File: config.mk
export PLATFORM = ihp-sg13g2
export DESIGN_NAME = axis_crc32_insert_flat
export DESIGN_NICKNAME = d
export VERILOG_FILES = /design/src/rtl/axis_crc32_insert_if.sv /design/src/rtl/axis_crc32_insert.sv /design/src/flat_wrapper.sv
export SDC_FILE = /design/constraint.sdc
export NUM_CORES = 1
export LEC_CHECK = 0
export ABC_AREA = 0
export BUFFER_PORTS_ARGS = -buffer_cell sg13g2_buf_1
export CORE_MARGIN = 20
export CORE_UTILIZATION = 60
export DETAILED_ROUTE_END_ITERATION = 8
export MAX_ROUTING_LAYER = Metal4
export PLACE_DENSITY = 0.82
export SYNTH_ARGS = -nofsm -noshare
export SYNTH_HDL_FRONTEND = slang
export SYNTH_SLANG_ARGS = --single-unit
File: constraint.sdc
create_clock -name clk -period 4.1 [get_ports clk]
set_input_delay 0.615 -clock clk [delete_from_list [all_inputs] [get_ports clk]]
set_output_delay 0.615 -clock clk [all_outputs]
set_load 0.05 [all_outputs]
File: src/rtl/axis_crc32_insert_if.sv
// rtl/axis_crc32_insert_if.sv - byte-wide AXI-Stream bundle carrying a frame error flag
interface axis_crc32_insert_if;
  logic [7:0] tdata;
  logic       tvalid;
  logic       tready;
  logic       tlast;
  logic       tuser;

  modport master (output tdata, output tvalid, input tready, output tlast, output tuser);
  modport slave  (input tdata, input tvalid, output tready, input tlast, input tuser);
endinterface

File: src/rtl/axis_crc32_insert.sv
// rtl/axis_crc32_insert.sv - appends a 4-byte CRC-32 FCS to each AXI-Stream byte frame

// Combinational LFSR / CRC step: advances the register by DATA_WIDTH input bits.
module lfsr #(
  parameter int                    LFSR_WIDTH   = 32,
  parameter logic [LFSR_WIDTH-1:0] LFSR_POLY    = 32'h04C11DB7,
  parameter string                 LFSR_CONFIG  = "GALOIS",
  parameter bit                    REVERSE      = 1'b1,
  parameter int                    DATA_WIDTH   = 8,
  parameter int                    OUTPUT_WIDTH = 32,
  parameter string                 STYLE        = "AUTO"
) (
  input  logic [DATA_WIDTH-1:0]   data_in,
  input  logic [LFSR_WIDTH-1:0]   lfsr_in,
  output logic [OUTPUT_WIDTH-1:0] lfsr_out
);

  function automatic logic [LFSR_WIDTH-1:0] bit_reverse(input logic [LFSR_WIDTH-1:0] v);
    for (int i = 0; i < LFSR_WIDTH; i++) bit_reverse[i] = v[LFSR_WIDTH-1-i];
  endfunction

  localparam logic [LFSR_WIDTH-1:0] POLY_REV  = bit_reverse(LFSR_POLY);
  localparam bit                    IS_GALOIS = (LFSR_CONFIG == "GALOIS");

  // One bit time of the register; reflected mode shifts toward bit 0.
  function automatic logic [LFSR_WIDTH-1:0] lfsr_step(input logic [LFSR_WIDTH-1:0] s, input logic d);
    logic fb;
    if (IS_GALOIS) begin
      if (REVERSE) begin
        fb = s[0] ^ d;
        lfsr_step = (s >> 1) ^ (fb ? POLY_REV : '0);
      end else begin
        fb = s[LFSR_WIDTH-1] ^ d;
        lfsr_step = (s << 1) ^ (fb ? LFSR_POLY : '0);
      end
    end else begin
      if (REVERSE) begin
        fb = (^(s & POLY_REV)) ^ d;
        lfsr_step = {fb, s[LFSR_WIDTH-1:1]};
      end else begin
        fb = (^(s & LFSR_POLY)) ^ d;
        lfsr_step = {s[LFSR_WIDTH-2:0], fb};
      end
    end
  endfunction

  // Input bits in the order they are shifted in: LSB first when reflected.
  logic [DATA_WIDTH-1:0] data_ord;
  for (genvar i = 0; i < DATA_WIDTH; i++) begin : g_ord
    assign data_ord[i] = REVERSE ? data_in[i] : data_in[DATA_WIDTH-1-i];
  end

  logic [LFSR_WIDTH-1:0] state_final;

  if (STYLE == "UNROLLED") begin : g_unrolled
    logic [LFSR_WIDTH-1:0] chain [DATA_WIDTH+1];
    assign chain[0] = lfsr_in;
    for (genvar i = 0; i < DATA_WIDTH; i++) begin : g_bit
      assign chain[i+1] = lfsr_step(chain[i], data_ord[i]);
    end
    assign state_final = chain[DATA_WIDTH];
  end else begin : g_loop
    // Serial bit loop, flattened into parallel XOR logic by synthesis.
    always_comb begin
      state_final = lfsr_in;
      for (int i = 0; i < DATA_WIDTH; i++) state_final = lfsr_step(state_final, data_ord[i]);
    end
  end

  assign lfsr_out = state_final[OUTPUT_WIDTH-1:0];

endmodule

module axis_crc32_insert #(
  parameter logic [31:0] CRC_INIT   = 32'hFFFFFFFF,
  parameter logic [31:0] CRC_XOROUT = 32'hFFFFFFFF
) (
  input  logic                       clk,
  input  logic                       rst,
  axis_crc32_insert_if.slave         s_axis,
  axis_crc32_insert_if.master        m_axis
);

  typedef enum logic {ST_PAYLOAD, ST_FCS} state_t;

  state_t      state_q;
  logic [1:0]  cnt_q;
  logic [31:0] crc_q;
  logic [31:0] fcs_q;
  logic        tuser_q;
  logic [7:0]  m_tdata_q;
  logic        m_tvalid_q;
  logic        m_tlast_q;
  logic        m_tuser_q;

  logic [31:0] crc_upd;
  logic [7:0]  fcs_byte;
  logic        out_ready;
  logic        s_tready;
  logic        s_fire;

  lfsr #(
    .LFSR_WIDTH  (32),
    .LFSR_POLY   (32'h04C11DB7),
    .LFSR_CONFIG ("GALOIS"),
    .REVERSE     (1'b1),
    .DATA_WIDTH  (8),
    .OUTPUT_WIDTH(32),
    .STYLE       ("AUTO")
  ) u_crc (
    .data_in (s_axis.tdata),
    .lfsr_in (crc_q),
    .lfsr_out(crc_upd)
  );

  // The single output register may be (re)loaded when empty or being drained.
  assign out_ready = m_axis.tready | ~m_tvalid_q;
  assign s_tready  = ~rst & (state_q == ST_PAYLOAD) & out_ready;
  assign s_fire    = s_tready & s_axis.tvalid;

  assign s_axis.tready = s_tready;
  assign m_axis.tdata  = m_tdata_q;
  assign m_axis.tvalid = m_tvalid_q;
  assign m_axis.tlast  = m_tlast_q;
  assign m_axis.tuser  = m_tuser_q;

  // Select the FCS byte for the current position, least significant first.
  always_comb begin
    fcs_byte = fcs_q[7:0];
    case (cnt_q)
      2'd0: fcs_byte = fcs_q[7:0];
      2'd1: fcs_byte = fcs_q[15:8];
      2'd2: fcs_byte = fcs_q[23:16];
      2'd3: fcs_byte = fcs_q[31:24];
    endcase
  end

  // Frame FSM, running CRC and the registered output stage.
  always_ff @(posedge clk) begin
    if (rst) begin
      state_q    <= ST_PAYLOAD;
      cnt_q      <= 2'd0;
      crc_q      <= CRC_INIT;
      fcs_q      <= 32'd0;
      tuser_q    <= 1'b0;
      m_tdata_q  <= 8'd0;
      m_tvalid_q <= 1'b0;
      m_tlast_q  <= 1'b0;
      m_tuser_q  <= 1'b0;
    end else begin
      case (state_q)
        ST_PAYLOAD: begin
          if (s_fire) begin
            m_tdata_q  <= s_axis.tdata;
            m_tvalid_q <= 1'b1;
            m_tlast_q  <= 1'b0;
            m_tuser_q  <= 1'b0;
            if (s_axis.tlast) begin
              fcs_q   <= crc_upd ^ CRC_XOROUT;
              tuser_q <= s_axis.tuser;
              crc_q   <= CRC_INIT;
              cnt_q   <= 2'd0;
              state_q <= ST_FCS;
            end else begin
              crc_q <= crc_upd;
            end
          end else if (m_axis.tready) begin
            m_tvalid_q <= 1'b0;
          end
        end
        ST_FCS: begin
          if (out_ready) begin
            m_tdata_q  <= fcs_byte;
            m_tvalid_q <= 1'b1;
            m_tlast_q  <= (cnt_q == 2'd3);
            m_tuser_q  <= (cnt_q == 2'd3) & tuser_q;
            cnt_q      <= cnt_q + 2'd1;
            if (cnt_q == 2'd3) state_q <= ST_PAYLOAD;
          end
        end
      endcase
    end
  end

endmodule

File: src/flat_wrapper.sv
// flat-port wrapper written by rule: the top's interface ports become plain ports
module axis_crc32_insert_flat 
#(
  parameter logic [31:0] CRC_INIT   = 32'hFFFFFFFF,
  parameter logic [31:0] CRC_XOROUT = 32'hFFFFFFFF
)
  (clk, rst, s_axis_tdata, s_axis_tvalid, s_axis_tready, s_axis_tlast, s_axis_tuser, m_axis_tdata, m_axis_tvalid, m_axis_tready, m_axis_tlast, m_axis_tuser);
  axis_crc32_insert_if s_axis_i ();
  axis_crc32_insert_if m_axis_i ();
  input  logic clk;
  input  logic rst;
  input wire logic [$bits(s_axis_i.tdata)-1:0] s_axis_tdata;
  input wire logic [$bits(s_axis_i.tvalid)-1:0] s_axis_tvalid;
  output wire logic [$bits(s_axis_i.tready)-1:0] s_axis_tready;
  input wire logic [$bits(s_axis_i.tlast)-1:0] s_axis_tlast;
  input wire logic [$bits(s_axis_i.tuser)-1:0] s_axis_tuser;
  output wire logic [$bits(m_axis_i.tdata)-1:0] m_axis_tdata;
  output wire logic [$bits(m_axis_i.tvalid)-1:0] m_axis_tvalid;
  input wire logic [$bits(m_axis_i.tready)-1:0] m_axis_tready;
  output wire logic [$bits(m_axis_i.tlast)-1:0] m_axis_tlast;
  output wire logic [$bits(m_axis_i.tuser)-1:0] m_axis_tuser;
  assign s_axis_i.tdata = s_axis_tdata;
  assign s_axis_i.tvalid = s_axis_tvalid;
  assign s_axis_tready = s_axis_i.tready;
  assign s_axis_i.tlast = s_axis_tlast;
  assign s_axis_i.tuser = s_axis_tuser;
  assign m_axis_tdata = m_axis_i.tdata;
  assign m_axis_tvalid = m_axis_i.tvalid;
  assign m_axis_i.tready = m_axis_tready;
  assign m_axis_tlast = m_axis_i.tlast;
  assign m_axis_tuser = m_axis_i.tuser;
  axis_crc32_insert #(.CRC_INIT(CRC_INIT), .CRC_XOROUT(CRC_XOROUT)) u_core (.clk(clk), .rst(rst), .s_axis(s_axis_i), .m_axis(m_axis_i));
endmodule
File: ihp-sg13g2_excerpts/config.mk
# Excerpt of ihp-sg13g2/config.mk
# A value set with ?= is a default, which the design's own settings replace.
export DONT_USE_CELLS += \
sg13g2_lgcp_1 \
sg13g2_sighold \
sg13g2_slgcp_1 \
sg13g2_dfrbp_2
export IO_PLACER_V ?= Metal2
export IO_PLACER_H ?= Metal3
export CORE_MARGIN ?= 17.5
export PLACE_DENSITY ?= 0.65
export MIN_ROUTING_LAYER    ?= Metal2
export MAX_ROUTING_LAYER    ?= Metal5
File: ihp-sg13g2_excerpts/tech.lef
# Excerpt of ihp-sg13g2/lef/sg13g2_tech.lef
LAYER Metal2
  TYPE ROUTING ;
  DIRECTION VERTICAL ;
  PITCH 0.48 ;
  WIDTH 0.20 ;
END Metal2
LAYER Metal3
  TYPE ROUTING ;
  DIRECTION HORIZONTAL ;
  PITCH 0.42 ;
  WIDTH 0.20 ;
END Metal3
LAYER Metal4
  TYPE ROUTING ;
  DIRECTION VERTICAL ;
  PITCH 0.48 ;
  WIDTH 0.20 ;
END Metal4
LAYER Metal5
  TYPE ROUTING ;
  DIRECTION HORIZONTAL ;
  PITCH 0.42 ;
  WIDTH 0.20 ;
END Metal5
# Excerpt of ihp-sg13g2/lef/sg13g2_stdcell.lef
SITE CoreSite
  CLASS CORE ;
  SIZE 0.48 BY 3.78 ;
END CoreSite
File: ihp-sg13g2_excerpts/setRC.tcl
# Excerpt of ihp-sg13g2/setRC.tcl
# Resistance in kohm and capacitance in pF, per um of wire. Final timing uses extracted values instead.
set_layer_rc -layer Metal2 -resistance 2.53519E-03 -capacitance 1.69121E-04
set_layer_rc -layer Metal3 -resistance 1.54329E-03 -capacitance 1.82832E-04
set_layer_rc -layer Metal4 -resistance 6.31424E-04 -capacitance 1.66454E-04
set_layer_rc -layer Metal5 -resistance 6.84051E-04 -capacitance 8.57431E-05
set_wire_rc -signal -resistance 2.07259E-03 -capacitance 1.73072E-04
set_wire_rc -clock -resistance 2.48603E-03 -capacitance 1.44812E-04
File: ihp-sg13g2_excerpts/cells.lib
/* Excerpt of the cell library that the flow read, with its values unchanged. Cells: for some kinds
   of gate, the type with the most instances after synthesis (run 1). It also covers part of the
   worst setup path after synthesis (run 1). Some of that path's arcs have their delay table, in
   full. Everything else is left out. */
/* ihp-sg13g2/lib/sg13g2_stdcell_typ_1p20V_25C.lib */
library (sg13g2_stdcell_typ_1p20V_25C) {
  delay_model : table_lookup;
  capacitive_load_unit (1,pf);
  leakage_power_unit : "1pW";
  time_unit : "1ns";
  voltage_unit : "1V";
  input_threshold_pct_fall : 50;
  input_threshold_pct_rise : 50;
  nom_temperature : 25;
  nom_voltage : 1.2;
  output_threshold_pct_fall : 50;
  output_threshold_pct_rise : 50;
  slew_lower_threshold_pct_fall : 20;
  slew_lower_threshold_pct_rise : 20;
  slew_upper_threshold_pct_fall : 80;
  slew_upper_threshold_pct_rise : 80;
  operating_conditions (sg13g2_stdcell_typ_1p20V_25C) {
    process : 1;
    temperature : 25;
    voltage : 1.2;
  }
  lu_table_template (TIMING_DELAY_7x7ds1) {
    variable_1 : input_net_transition;
    variable_2 : total_output_net_capacitance;
  }
  cell (sg13g2_buf_1) {
    area : 7.2576;
    pin (X) {
      direction : "output";
      function : "A";
      timing () {
        related_pin : "A";
        timing_sense : positive_unate;
        timing_type : combinational;
        cell_fall (TIMING_DELAY_7x7ds1) {
          index_1 ("0.0186, 0.0966, 0.174, 0.3294, 0.6408, 1.263, 2.5074");
          index_2 ("0.001, 0.0234, 0.039, 0.0648, 0.108, 0.18, 0.3");
          values ( \
            "0.0526983, 0.107891, 0.142774, 0.200168, 0.296146, 0.455843, 0.722237", \
            "0.0854813, 0.142136, 0.177085, 0.234525, 0.330515, 0.491617, 0.756459", \
            "0.105421, 0.163464, 0.198522, 0.256115, 0.352066, 0.511884, 0.778005", \
            "0.132725, 0.194589, 0.229552, 0.287209, 0.383192, 0.54323, 0.809102", \
            "0.16867, 0.237272, 0.27227, 0.32979, 0.425438, 0.585066, 0.851331", \
            "0.212305, 0.292907, 0.329177, 0.387075, 0.482603, 0.641712, 0.908017", \
            "0.262584, 0.362418, 0.402889, 0.463657, 0.559591, 0.719389, 0.985341" \
          );
        }
      }
    }
    pin (A) {
      direction : "input";
      capacitance : 0.00226339;
    }
  }
  cell (sg13g2_dfrbpq_1) {
    area : 48.9888;
    cell_leakage_power : 510.516;
    pin (Q) {
      direction : "output";
      function : "IQ";
    }
    pin (CLK) {
      direction : "input";
      capacitance : 0.00276968;
    }
    pin (D) {
      direction : "input";
      capacitance : 0.00141962;
    }
    pin (RESET_B) {
      direction : "input";
      capacitance : 0.00508666;
    }
    ff (IQ,IQN) {
      clear : "RESET_B'";
      clocked_on : "CLK";
      next_state : "D";
    }
  }
  cell (sg13g2_nor2_1) {
    area : 7.2576;
    cell_leakage_power : 82.9235;
    pin (Y) {
      direction : "output";
      function : "!(A+B)";
    }
    pin (A) {
      direction : "input";
      capacitance : 0.00304068;
    }
    pin (B) {
      direction : "input";
      capacitance : 0.00291906;
    }
  }
  cell (sg13g2_nor3_1) {
    area : 9.072;
    pin (Y) {
      direction : "output";
      function : "!(A+B+C)";
      timing () {
        related_pin : "B";
        timing_sense : negative_unate;
        timing_type : combinational;
        cell_rise (TIMING_DELAY_7x7ds1) {
          index_1 ("0.0186, 0.0966, 0.174, 0.3294, 0.6408, 1.263, 2.5074");
          index_2 ("0.001, 0.0234, 0.039, 0.0648, 0.108, 0.18, 0.3");
          values ( \
            "0.0713288, 0.270165, 0.406929, 0.632144, 1.00944, 1.63824, 2.68612", \
            "0.0964829, 0.298894, 0.436026, 0.66196, 1.03993, 1.66866, 2.71678", \
            "0.112423, 0.325133, 0.462346, 0.688677, 1.06671, 1.69619, 2.74478", \
            "0.133441, 0.375226, 0.51581, 0.743072, 1.12124, 1.75103, 2.80035", \
            "0.161297, 0.45986, 0.614888, 0.851935, 1.23404, 1.86441, 2.91316", \
            "0.203621, 0.587076, 0.772111, 1.03961, 1.44614, 2.08793, 3.13766", \
            "0.268895, 0.768212, 1.00489, 1.33168, 1.80298, 2.50073, 3.58586" \
          );
        }
      }
    }
    pin (A) {
      direction : "input";
      capacitance : 0.00301098;
    }
    pin (B) {
      direction : "input";
      capacitance : 0.00302226;
    }
    pin (C) {
      direction : "input";
      capacitance : 0.00289876;
    }
  }
  cell (sg13g2_xnor2_1) {
    area : 14.5152;
    cell_leakage_power : 194.767;
    pin (Y) {
      direction : "output";
      function : "!(A^B)";
    }
    pin (A) {
      direction : "input";
      capacitance : 0.00562179;
    }
    pin (B) {
      direction : "input";
      capacitance : 0.00508831;
    }
  }
}
Word level (Yosys, flattened, before mapping)
Cells that the tools add are included.

storage, ports and cells
  flip-flop bits (word level) = 79
  output and inout port bits = 12
  logic and storage cells = 79

cells by class
  add/sub/neg operators = 1
  eq/ne operators = 7
  muxes and demuxes = 31
  bitwise logic cells = 25
  reduce and logical (&&, ||, !) cells = 6

operators by type and width
  kind                                                    number
  2-to-1 mux 32 bit                                       9
  bitwise XOR 31 x 32 -> 32 bit                           8
  inverter 32 bit                                         1
  one-hot mux 8 bit (4 select lines)                      1
  2-to-1 mux 8 bit                                        2
  one-hot mux 8 bit (2 select lines)                      1
  2-to-1 mux 1 bit                                        10
  one-hot mux 1 bit (2 select lines)                      4
  bitwise XOR 1 bit                                       8
  2-to-1 mux 2 bit                                        3
  AND reduction 2 bit                                     3
  AND reduction 3 bit                                     2
  bitwise AND 1 bit                                       4
  == test 2 bit (second input constant)                   2
  inequality test 2 bit (second input constant)           2
  one-hot mux 2 bit (2 select lines)                      1
  inequality test 3 x 2 -> 1 bit (second input constant)  1
  inverter 1 bit                                          3
  adder 2 x 1 -> 2 bit (second input constant)            1
  == test 2 x 1 -> 1 bit (second input constant)          1
  logical NOT 2 bit                                       1
  inequality test 2 x 1 -> 1 bit (second input constant)  1
  OR 1 bit                                                1

Depth between registers and ports, before layout
Gate-level depths: netlist (run 1).

  depth after elaboration = 25
  gate-level depth with buffers = 8

Cells and area by module
Synthesis (run 1) repeated with hierarchy kept, for this count alone.

unflattened totals
  cells, all modules = 446
  area total of the unflattened synthesis = 7723.8 um^2

by module, submodules not included
  module             times used  cells each  area each (um^2)
  axis_crc32_insert  1           373         6673.3
  lfsr               1           73          1050.5

Least setup slack after synthesis (run 1)
OpenSTA, ideal clock, no wires.

  kind = input -> output
  start = input rst
  end = output s_axis_tready
  arrival time = 1411 ps
  required time = 3485 ps
  path slack = 2074 ps
  stages on the path = 3
  path buffers = 2
  path through = buf_1 buf_1 nor3_1

between the ends
  cells in the longest elaborated chain, start to end = 3

RTL lines
  element                          RTL line                  RTL
  start: declaration               flat_wrapper.sv:11        input logic rst;
  inverter 1 bit                   axis_crc32_insert.sv:118  assign s_tready = ~rst & (state_q == ST_PAYLOAD) & out_ready;
  bitwise AND 1 bit (2 in series)  axis_crc32_insert.sv:118
  end: declaration                 flat_wrapper.sv:14        output wire logic [$bits(s_axis_i.tready)-1:0] s_axis_tready;

No other way between the ends.

Worst setup path in the final report (run 1)
  start = input s_axis_tdata[6]
  end = register u_core.fcs_q[23]

between the ends
  cells in the longest elaborated chain, start to end = 5

RTL lines
  element                                      RTL line                  RTL
  start: declaration                           flat_wrapper.sv:12        input wire logic [$bits(s_axis_i.tdata)-1:0] s_axis_tdata;
  bitwise XOR 1 bit                            axis_crc32_insert.sv:30   fb = s[0] ^ d;
  2-to-1 mux 32 bit                            axis_crc32_insert.sv:31   lfsr_step = (s >> 1) ^ (fb ? POLY_REV : '0);
  bitwise XOR 31 x 32 -> 32 bit (2 in series)  axis_crc32_insert.sv:31
  inverter 32 bit (no line)                    n/a
  end signal: assignment                       axis_crc32_insert.sv:159  fcs_q <= crc_upd ^ CRC_XOROUT;
  end: declaration                             axis_crc32_insert.sv:89   logic [31:0] fcs_q;

No other way between the ends.
A chain may end at the register's enable or synchronous reset.

The excerpt's cells in the synthesized netlist (run 1)
cells by type
  library cell      number  area of all instances (um^2)
  dfrbpq_1          79      3870.1
  xnor2_1           69      1001.5
  nor2_1            46      333.8
  buf_1             26      188.7
  nor3_1            24      217.7
  other types (14)  171     1698.9
  all cells         415     7310.9

Slew, load and delay along the worst setup path after synthesis (run 1)
OpenSTA, ideal clock, no wires.

start of the path
  kind = input -> output
  input arrival = 0.6150 ns

arc by arc
  library cell  timing arc  edges         input transition (ns)  load capacitance (pF)  arc delay (ns)
  buf_1         A to X      fall to fall  0.0000                 0.0281                 0.1102
  buf_1         A to X      fall to fall  0.0936                 0.0290                 0.1534
  nor3_1        B to Y      fall to rise  0.0971                 0.0500                 0.5325

at the end point
  arrival time = 1.4111 ns
  required time = 3.4850 ns
  path slack = 2.0739 ns

==> results.toml, run 1 <==
[final_layout]
final-seq-area_um2 = 3870
fillers = 534
syn_to_final_growth_pct = 15.9
multi_input_area_um2 = 3060
final_nets = 553
drive_gt1_share_pct = 3.16
antenna_cells = 0
final_util_pct = 72.8

[timing]
slew_viol_final = 0
setup_violations = 0
rsz0062_at_grt = "no"
slew-limit-headroom_pct = 80.8
worst_slew_pin_slew_ps = 481
min_period_over_period_pct = 50.5
layout_min_cycle_time_ps = 2070
clock_skew_ps = 4.54
drv_fanout = 1
worst_slack_ps = 2030
max_freq_mhz = 483
setup_tns_ps = 0
hold_viol_final = 0

[clocking]
cts_hold_buf = 0
clock_sinks = 79
clockBufferDepth = 2
clk_pin_slew_ps = 30
cts_tree = "built"
clk_latency_ps = 340
cts_htree_levels = 4
cts_resized = 0
cts_setup_buffers = 0
cts_made_buffers = 17
clockRootBuffer = "buf_4"

[floorplanning]
nWellTaps = 0
rows = 28
die_area_um2 = 22600
die_w_um = 150
start_util_pct = 62.9
core_area_um2 = 11600
die_y_um = 150
io_pins = 26

[pwr]
power_frac_clock_pct = 24.2
max-vdd-ir-drop_mv = 2.31
internal-power_uw = 1550
power_frac_comb_pct = 21.0
pwr-share-seq_pct = 54.8
switching_share_pct = 23.8
power.density_nw_per_um2 = 240
p_sw_uw = 485
p_leak_uw = 0.239

[yosys]
yosysWarnings = 1
ys_types = 19
netlist_area_um2 = 7310
ys_seq_area_share_pct = 52.9
ys_seq_elements = 79
avgSynthCellArea_um2 = 17.6
synthCells = 415

[worst_setup_path]
reg2reg_depth = 6
path_class = "input port to flop"
rr_endpoint = "u_core.fcs_q[23]$_SDFFE_PP0P_"
cp_data_arrival_time_ps = 2290
cp.required_ps = 4310
r2r-start = "u_core.crc_q[0]$_SDFFE_PP1P_"
endpoint = "u_core.fcs_q[23]$_SDFFE_PP0P_"
rrSetupSlack_ps = 2180
crit_start = "s_axis_tdata[6]"
worst-path-max-fanout = 5
critPathLaunchType = "input port"
end_kind = "flop"

[global_routing]
grt_max_degree = 17
grt_overflow = 0
grt_pass1_wl_um = 21200
grt_pass1_vias = 3240
antenna_found_initial = 0
grtUsageTotal_pct = 11.7

[placed_design]
dpl_worst_slack_ps = 1690
portBuffers = 25
place_congestion = 0.553
hpwl_um = 10400

[routing]
via_per_inst = 5.99
postRouteAntennaNets = 0
drt_iter0_markers = 197
wl_per_cell_um = 24.9
drc = 0
dr.pass1.iters = 4
vias = 3225
routed_wl_um = 13400

[worst_hold_path]
min_path_cells = 2
hp-class = "flop to flop"

[flow_run]
cap_viol_max_count = 0

[outcome]
violations = "max-fanout violations"
status = "finished, violations left"
==> layout by cell type (no fill, tap or decap), drive strengths merged <==
cell and instances:
a22oi 31, nor2b 2, xor2 6, nand3b 1, a21o 1, mux4 8
o21ai 14, nand4 1, nand2b 2, nand2 31, nor3 24, a21oi 38
buf 70, and2 1, xnor2 69, inv 35, dfrbpq 79, tiehi 79
nor2 46
==> how the worst min path moves through the flow <==
stage                                          to                           from  slack [ps]
floorplan            u_core.crc_q[0]$_SDFFE_PP1P_   u_core.crc_q[0]$_SDFFE_PP1P_         270
detailed placement   u_core.crc_q[7]$_SDFFE_PP1P_   u_core.crc_q[7]$_SDFFE_PP1P_         290
global route        u_core.crc_q[17]$_SDFFE_PP1P_  u_core.crc_q[17]$_SDFFE_PP1P_         310
finish              u_core.crc_q[17]$_SDFFE_PP1P_  u_core.crc_q[17]$_SDFFE_PP1P_         300
CTS                 u_core.crc_q[17]$_SDFFE_PP1P_  u_core.crc_q[17]$_SDFFE_PP1P_         300
global placement     u_core.crc_q[6]$_SDFFE_PP1P_   u_core.crc_q[6]$_SDFFE_PP1P_         280
==> synthesized netlist by cell type, drive strengths merged <==
cell / n / area (um^2)
a21o: 1 / 12.7
xnor2: 69 / 1000
mux4: 8 / 305
nor3: 24 / 218
tiehi: 1 / 7.26
xor2: 6 / 87.1
nand4: 1 / 10.9
o21ai: 14 / 127
nand3b: 1 / 12.7
nand2b: 2 / 18.1
inv: 34 / 185
buf: 26 / 189
a21oi: 38 / 345
a22oi: 31 / 336
dfrbpq: 79 / 3870
nand2: 31 / 225
nor2b: 2 / 18.1
nor2: 46 / 334
and2: 1 / 9.07
==> area by class of cell <==
type / count / share of cell area (%)
multi-input cells: 275 / 36.1
repair buffers: 53 / 4.54
tie cells: 79 / 6.77
inverters: 34 / 2.18
flip-flops and latches: 79 / 45.7
clock inverters: 1 / 0.0643
clock buffers: 17 / 4.63
==> layer usage <==
layer / track usage (%) / up-vias / wire length (um)
Metal5: - / - / 0
Metal4: 0.704 / 0 / 1140
Metal2: 21.1 / 1465 / 6350
Metal3: 13.0 / 142 / 5890
Metal1: - / 1618 / -
==> worst max-delay path, cell delays in order <==
cell     delay (ps)
buf_1            90
xnor2_1         280
xnor2_1         370
xnor2_1         370
xnor2_1         320
xnor2_1         150
a21oi_1          90
==> cells by family (layout without fill, tap and decap cells) <==
family | after synthesis | after routing | synth area share, %
buffers and inverters | 60 | 105 | 5.11
DFF | 79 | 79 | 52.9
other | 1 | 79 | 0.0993
xor gates and xnor gates | 75 | 75 | 14.9
muxes | 8 | 8 | 4.17
AOI/OAI and AO/OA | 84 | 84 | 11.2
and+or+nand+nor | 108 | 108 | 11.6
==> registers in the layout (all words and copies together) (netlist names) <==
name,flops
u_core.cnt_q,2
u_core.crc_q,32
u_core.fcs_q,32
u_core.m_axis.tdata,8
u_core.m_axis.tlast,1
u_core.m_axis.tuser,1
u_core.m_axis.tvalid,1
u_core.state_q,1
u_core.tuser_q,1
==> power groups by stage <==
stage | registers [uW] | clock network [uW] | logic (uW)
floorplan | 1130 | 0 | 310
global placement | 1120 | 0 | 411
detailed placement | 1130 | 0 | 420
CTS | 1120 | 498 | 426
global route | 1120 | 526 | 465
finish | 1120 | 492 | 428
==> per-stage QoR <==
stage	power (uW)	instance area, um^2	std cells	hold WS, ps
CTS	2040	8470	538	296
detailed placement	1540	8070	520	286
global placement	1530	8070	520	284
global route	2110	8470	538	311
floorplan	1440	7880	493	273
finish	2040	8470	538	296
Power figures use the tool's default switching activity.
==> run 2, diff against run 1 <==
==> constraint.sdc (replaced) <==
create_clock -name clk -period 2 [get_ports clk]
set_input_delay 0.3 -clock clk [delete_from_list [all_inputs] [get_ports clk]]
set_output_delay 0.3 -clock clk [all_outputs]
set_load 0.05 [all_outputs]
==> run 2 against run 1 <==
Effect of this change: the run still ends with max-fanout violations unresolved; worst setup slack got worse by 1600 ps; clock-buffer cell count unchanged; routed wire length decreased by 0.95%; power grew 110%; global-route usage rose by 0.25 points; flip-flop and latch count unchanged; sequential power rose by 100%; worst hold slack got worse by 160 ps; final area up 1.3%; die area unchanged; via count decreased by 2.9%; core utilization up 0.97 points; critical endpoint is now u_core.fcs_q[18]$_SDFFE_PP0P_; largest cell class unchanged.
==> results.toml, run 2 (same netlist as run 1, synthesis figures left out) <==
[outcome]
status = "finished, violations left"
violations = "max-fanout violations"

[final_layout]
final_util_pct = 73.8
multi_input_area_um2 = 3060
syn_to_final_growth_pct = 17.4
drive_gt1_share_pct = 3.44
antenna_cells = 0
fillers = 503
final-seq-area_um2 = 3870
fin_area_um2 = 8580
final_nets = 568
final_cell_mix = "dfrbpq_1, tiehi, xnor2_1, buf_1, nor2_1"
final_cells = 553

[worst_setup_path]
crit_top_cell = "xnor2_1"
cp_num_cells = 7
crit_path_top_delay_cell = "xnor2_1"
critPathLaunchType = "flop"
rrSetupSlack_ps = 420
cpPeakStageDelay_ps = 270
end_kind = "flop"
path_cells = "xnor2_1 -> xnor2_1 -> buf_1 -> xnor2_1 -> xnor2_1 -> nor2_1 -> nor3_1"
reg2reg_depth = 7
cp_data_arrival_time_ps = 1780
path_class = "flop to flop"
cp_top_family = "XOR/XNOR gates"
worst-path-max-fanout = 5
worst-path-buf-inv = 1
cp.required_ps = 2200

[pwr]
p_leak_uw = 0.239
power.density_nw_per_um2 = 489
max-vdd-ir-drop_mv = 5.53

[flow_run]
cap_viol_max_count = 0

[clocking]
cts_htree_levels = 4
cts_setup_buffers = 0
cts_made_buffers = 17
clockRootBuffer = "buf_4"
cts_tree = "built"
clockBufferDepth = 2
cts_resized = 0
clock_sinks = 79
clk_latency_ps = 340
cts_hold_buf = 0
clk_pin_slew_ps = 30

[timing]
hold_ws_ps = 135
hold_viol_final = 0
max_freq_mhz = 633
slew-limit-headroom_pct = 84.1
worst_slew_pin_slew_ps = 398
clock_skew_ps = 2.74
drv_fanout = 1
setup_violations = 0
setup_tns_ps = 0
slew_viol_final = 0
layout_min_cycle_time_ps = 1580
rsz0062_at_grt = "no"
min_period_over_period_pct = 79.0

[global_routing]
grt_max_degree = 17
grtUsageTotal_pct = 12.0
busiest_layer = "Metal2"
gr-usage-metal2_pct = 22.2
gr-usage-metal3_pct = 13.3
grt_pass1_vias = 3308
grt_overflow = 0
grt_pass1_wl_um = 21400
antenna_found_initial = 0
use_metal4_pct = 0.145

[floorplanning]
die_y_um = 150
core_area_um2 = 11600
die_w_um = 150
start_util_pct = 62.9
die_area_um2 = 22600
rows = 28
io_pins = 26
nWellTaps = 0

[routing]
drt_iter0_markers = 169
postRouteAntennaNets = 0
via_per_inst = 5.66
drc = 0
dr.pass1.iters = 4
wl_per_cell_um = 24.0
vias = 3130
routed_wl_um = 13300

[placed_design]
portBuffers = 25
place_congestion = 0.564
dpl_cell_area_um2 = 8190
dp.cells = 535
hpwl_um = 10600

[worst_hold_path]
min_path_cells = 3
hp-class = "input port to flop"
[run 2: metal layers]
layer | wire length [um] | vias to the layer above | share of wire, %
Metal1 | - | 1659 | -
Metal2 | 6900 | 1384 | 52
Metal3 | 5860 | 87 | 44
Metal4 | 487 | 0 | 3.7
Metal5 | 0 | - | 0
[run 2: final timing paths]
kind | endpoint | from
worst max-delay path | u_core.fcs_q[18]$_SDFFE_PP0P_ | u_core.crc_q[0]$_SDFFE_PP1P_
worst min-delay path | u_core.tuser_q$_SDFFE_PP0P_ | s_axis_tuser
worst max register to register | u_core.fcs_q[18]$_SDFFE_PP0P_ | u_core.crc_q[0]$_SDFFE_PP1P_
worst min register to register | u_core.crc_q[3]$_SDFFE_PP1P_ | u_core.crc_q[3]$_SDFFE_PP1P_
[run 2: power breakdown]
part           total (uW)  internal (uW)  switching [uW]
logic                 909            348             561
clock network         999            604             395
registers            2290           2240            45.4
total                4200           3190            1000
[run 2: area by class of cell]
class / count / area share, %
Sequential cell: 79 / 45.1
Clock buffer: 17 / 4.57
Multi-Input combinational cell: 275 / 35.7
Inverter: 34 / 2.16
Tie cell: 79 / 6.68
Timing Repair Buffer: 68 / 5.79
Clock inverter: 1 / 0.0634
[run 2: worst reg2reg max path: stages (launching register included)]
cell	delay, ps
dfrbpq_1	190
xnor2_1	270
xnor2_1	210
buf_1	180
xnor2_1	240
xnor2_1	180
nor2_1	70
nor3_1	90
[run 2: stage by stage]
step	total power, uW	setup WS [ps]
6_report	4200	420
5_1_grt	4370	290
4_1_cts	4210	412
3_5_place_dp	3200	255
3_3_place_gp	3170	285
2_1_floorplan	2950	349
==> run 3, diff against run 2 <==
--- a/config.mk
+++ b/config.mk
@@ -5,13 +5,13 @@
 export SDC_FILE = /design/constraint.sdc
 export NUM_CORES = 1
 export LEC_CHECK = 0
-export ABC_AREA = 0
+export ABC_AREA = 1
 export BUFFER_PORTS_ARGS = -buffer_cell sg13g2_buf_1
 export CORE_MARGIN = 20
-export CORE_UTILIZATION = 60
+export CORE_UTILIZATION = 54
 export DETAILED_ROUTE_END_ITERATION = 8
 export MAX_ROUTING_LAYER = Metal4
-export PLACE_DENSITY = 0.82
+export PLACE_DENSITY = 0.77
 export SYNTH_ARGS = -nofsm -noshare
 export SYNTH_HDL_FRONTEND = slang
 export SYNTH_SLANG_ARGS = --single-unit
==> constraint.sdc (replaced) <==
create_clock -name clk -period 1.39 [get_ports clk]
set_input_delay 0.2085 -clock clk [delete_from_list [all_inputs] [get_ports clk]]
set_output_delay 0.2085 -clock clk [all_outputs]
set_load 0.05 [all_outputs]
==> run 3 against run 2 <==
Effect of this change: the run still ends with max-fanout violations unresolved; largest cell class unchanged; cell count grew 19%; sequential power grew 48%; die area grew 11%; power grew 66%; critical path type unchanged; final area grew 8.7%; register-to-register slack lost 360 ps; via count grew 21%; clock skew grew 3.7 ps.
==> results.toml, run 3 <==
[worst_setup_path]
path_class = "flop to flop"
rrSetupSlack_ps = 60
end_kind = "flop"
critPathLaunchType = "flop"
rr_endpoint = "u_core.crc_q[21]$_SDFFE_PP1P_"
cp_data_arrival_time_ps = 1540
worst-path-max-fanout = 4
cp.required_ps = 1600
reg2reg_depth = 7
r2r-start = "u_core.crc_q[7]$_SDFFE_PP1P_"

[final_layout]
final_cells = 660
antenna_cells = 0
final_common_cell = "buf_1"
final_util_pct = 69.7
final_cell_mix = "buf_1, tiehi, dfrbpq_1, o21ai_1, xnor2_1"
final_nets = 661
drive_gt1_share_pct = 9.09
syn_to_final_growth_pct = 23.0

[global_routing]
grt_pass1_wl_um = 24100
grtUsageTotal_pct = 11.7
grt_max_degree = 17
grt_pass1_vias = 3723
antenna_found_initial = 0
grt_overflow = 0

[floorplanning]
die_y_um = 159
die_w_um = 159
rows = 30
start_util_pct = 56.7
nWellTaps = 0
die_area_um2 = 25100
io_pins = 26
core_area_um2 = 13400

[timing]
worst_slew_pin_slew_ps = 413
setup_violations = 0
slew-limit-headroom_pct = 83.5
layout_min_cycle_time_ps = 1330
setup_tns_ps = 0
slew_viol_final = 0
max_freq_mhz = 752
hold_ws_ps = 49.0
hold_viol_final = 0
clock_skew_ps = 6.48
min_period_over_period_pct = 95.7
drv_fanout = 1

[routing]
postRouteAntennaNets = 0
drc = 0
via_per_inst = 5.73
drt_iter0_markers = 279
wl_per_cell_um = 23.7
vias = 3784
dr.pass1.iters = 4
routed_wl_um = 15700

[pwr]
p_leak_uw = 0.308
power.density_nw_per_um2 = 746
max-vdd-ir-drop_mv = 9.67

[worst_hold_path]
hold_start = "s_axis_tuser"
whs_endpoint = "u_core.tuser_q$_SDFFE_PP0P_"
hp-class = "input port to flop"
min_path_cells = 3

[placed_design]
portBuffers = 25
place_congestion = 0.634
dp.cells = 611
hpwl_um = 12200

[clocking]
clk_pin_slew_ps = 40
cts_hold_buf = 0
cts_made_buffers = 17
clockBufferDepth = 2
cts_htree_levels = 4
clock_sinks = 79
clk_latency_ps = 340
clockRootBuffer = "buf_4"
cts_tree = "built"

[yosys]
synth_top_cell_by_area = "dfrbpq_1"
yosysWarnings = 1
synth_top_area_share_pct = 51.0
ys_seq_area_share_pct = 51.0
synth-main-ff-cell = "dfrbpq_1"
netlist_area_um2 = 7590
yosys-top-cells-count = "dfrbpq_1, o21ai_1, xnor2_1, a21oi_1"
avgSynthCellArea_um2 = 16.2
synth_area_leaders = "dfrbpq_1, xnor2_1, o21ai_1"
ys_types = 22
synth.most_common_cell = "dfrbpq_1"
synthCells = 469
ys_seq_elements = 79

[outcome]
violations = "max-fanout violations"
status = "finished, violations left"

[flow_run]
cap_viol_max_count = 0
## run 3: cell type report
type                            count  area (um^2)
Clock buffer                       31          494
Clock inverter                      1         5.44
Fill cell                         627         4060
Inverter                           40          230
Multi-Input combinational cell    320         3260
Sequential cell                    79         3880
Tie cell                           79          573
Timing Repair Buffer              110          887
## run 3: worst max path at each step
stage	startpoint	endpoint	slack, ps	cells past startpoint
after CTS	u_core.crc_q[1]$_SDFFE_PP1P_	u_core.fcs_q[24]$_SDFFE_PP0P_	20	8
after global routing	u_core.crc_q[7]$_SDFFE_PP1P_	u_core.crc_q[21]$_SDFFE_PP1P_	-40	7
after global placement	s_axis_tdata[2]	u_core.crc_q[25]$_SDFFE_PP1P_	-40	7
after detailed placement	s_axis_tdata[4]	u_core.fcs_q[16]$_SDFFE_PP0P_	-60	8
after floorplan	u_core.m_axis.tvalid$_SDFFE_PP0P_	u_core.crc_q[13]$_SDFFE_PP1P_	-30	7
final	u_core.crc_q[7]$_SDFFE_PP1P_	u_core.crc_q[21]$_SDFFE_PP1P_	60	7
## run 3: worst max-delay path, cell delays in order, from the launching register on
cell and delay (ps):
dfrbpq_1 200, xnor2_1 190, xnor2_1 230, xnor2_1 150
buf_2 130, xnor2_1 140, nor2_1 80, a21oi_1 80
## run 3: cell families after synthesis
family	count (synthesis)	share of synthesized area [%]
AOI/OAI and AO/OA	142	17.8
DFF	79	51.0
xor gates and xnor gates	71	13.6
other	1	0.0957
and+or+nand+nor	107	11.4
buffers and inverters	69	6.15
## run 3: timing repair
item                                    CTS  global route
setup buffers                             1            16
endpoints found under the setup margin    1            27
gates cloned                              0             0
pin swaps                                 1            15
gates resized for setup                   0             7
## run 3: report_power, final
group          internal [uW]  switching (uW)
Clock                    983             635
Combinational            748            1190
Sequential              3300            96.0
## run 3: layer usage
layer | global-route usage [%] | routed length (um) | up-vias
Metal3 | 13.4 | 6960 | 153
Metal5 | - | 0 | -
Metal1 | - | - | 1916
Metal2 | 20.8 | 7790 | 1715
Metal4 | 0.536 | 899 | 0
## run 3: metrics by stage
stage | worst slack (ps) | cell area [um^2] | total power [uW]
after floorplan | -27.6 | 8350 | 4660
after global placement | -37.4 | 8670 | 5150
after detailed placement | -63.4 | 8670 | 5190
after CTS | 16.9 | 9180 | 6830
after global routing | -44.6 | 9330 | 7250
final | 59.9 | 9330 | 6960
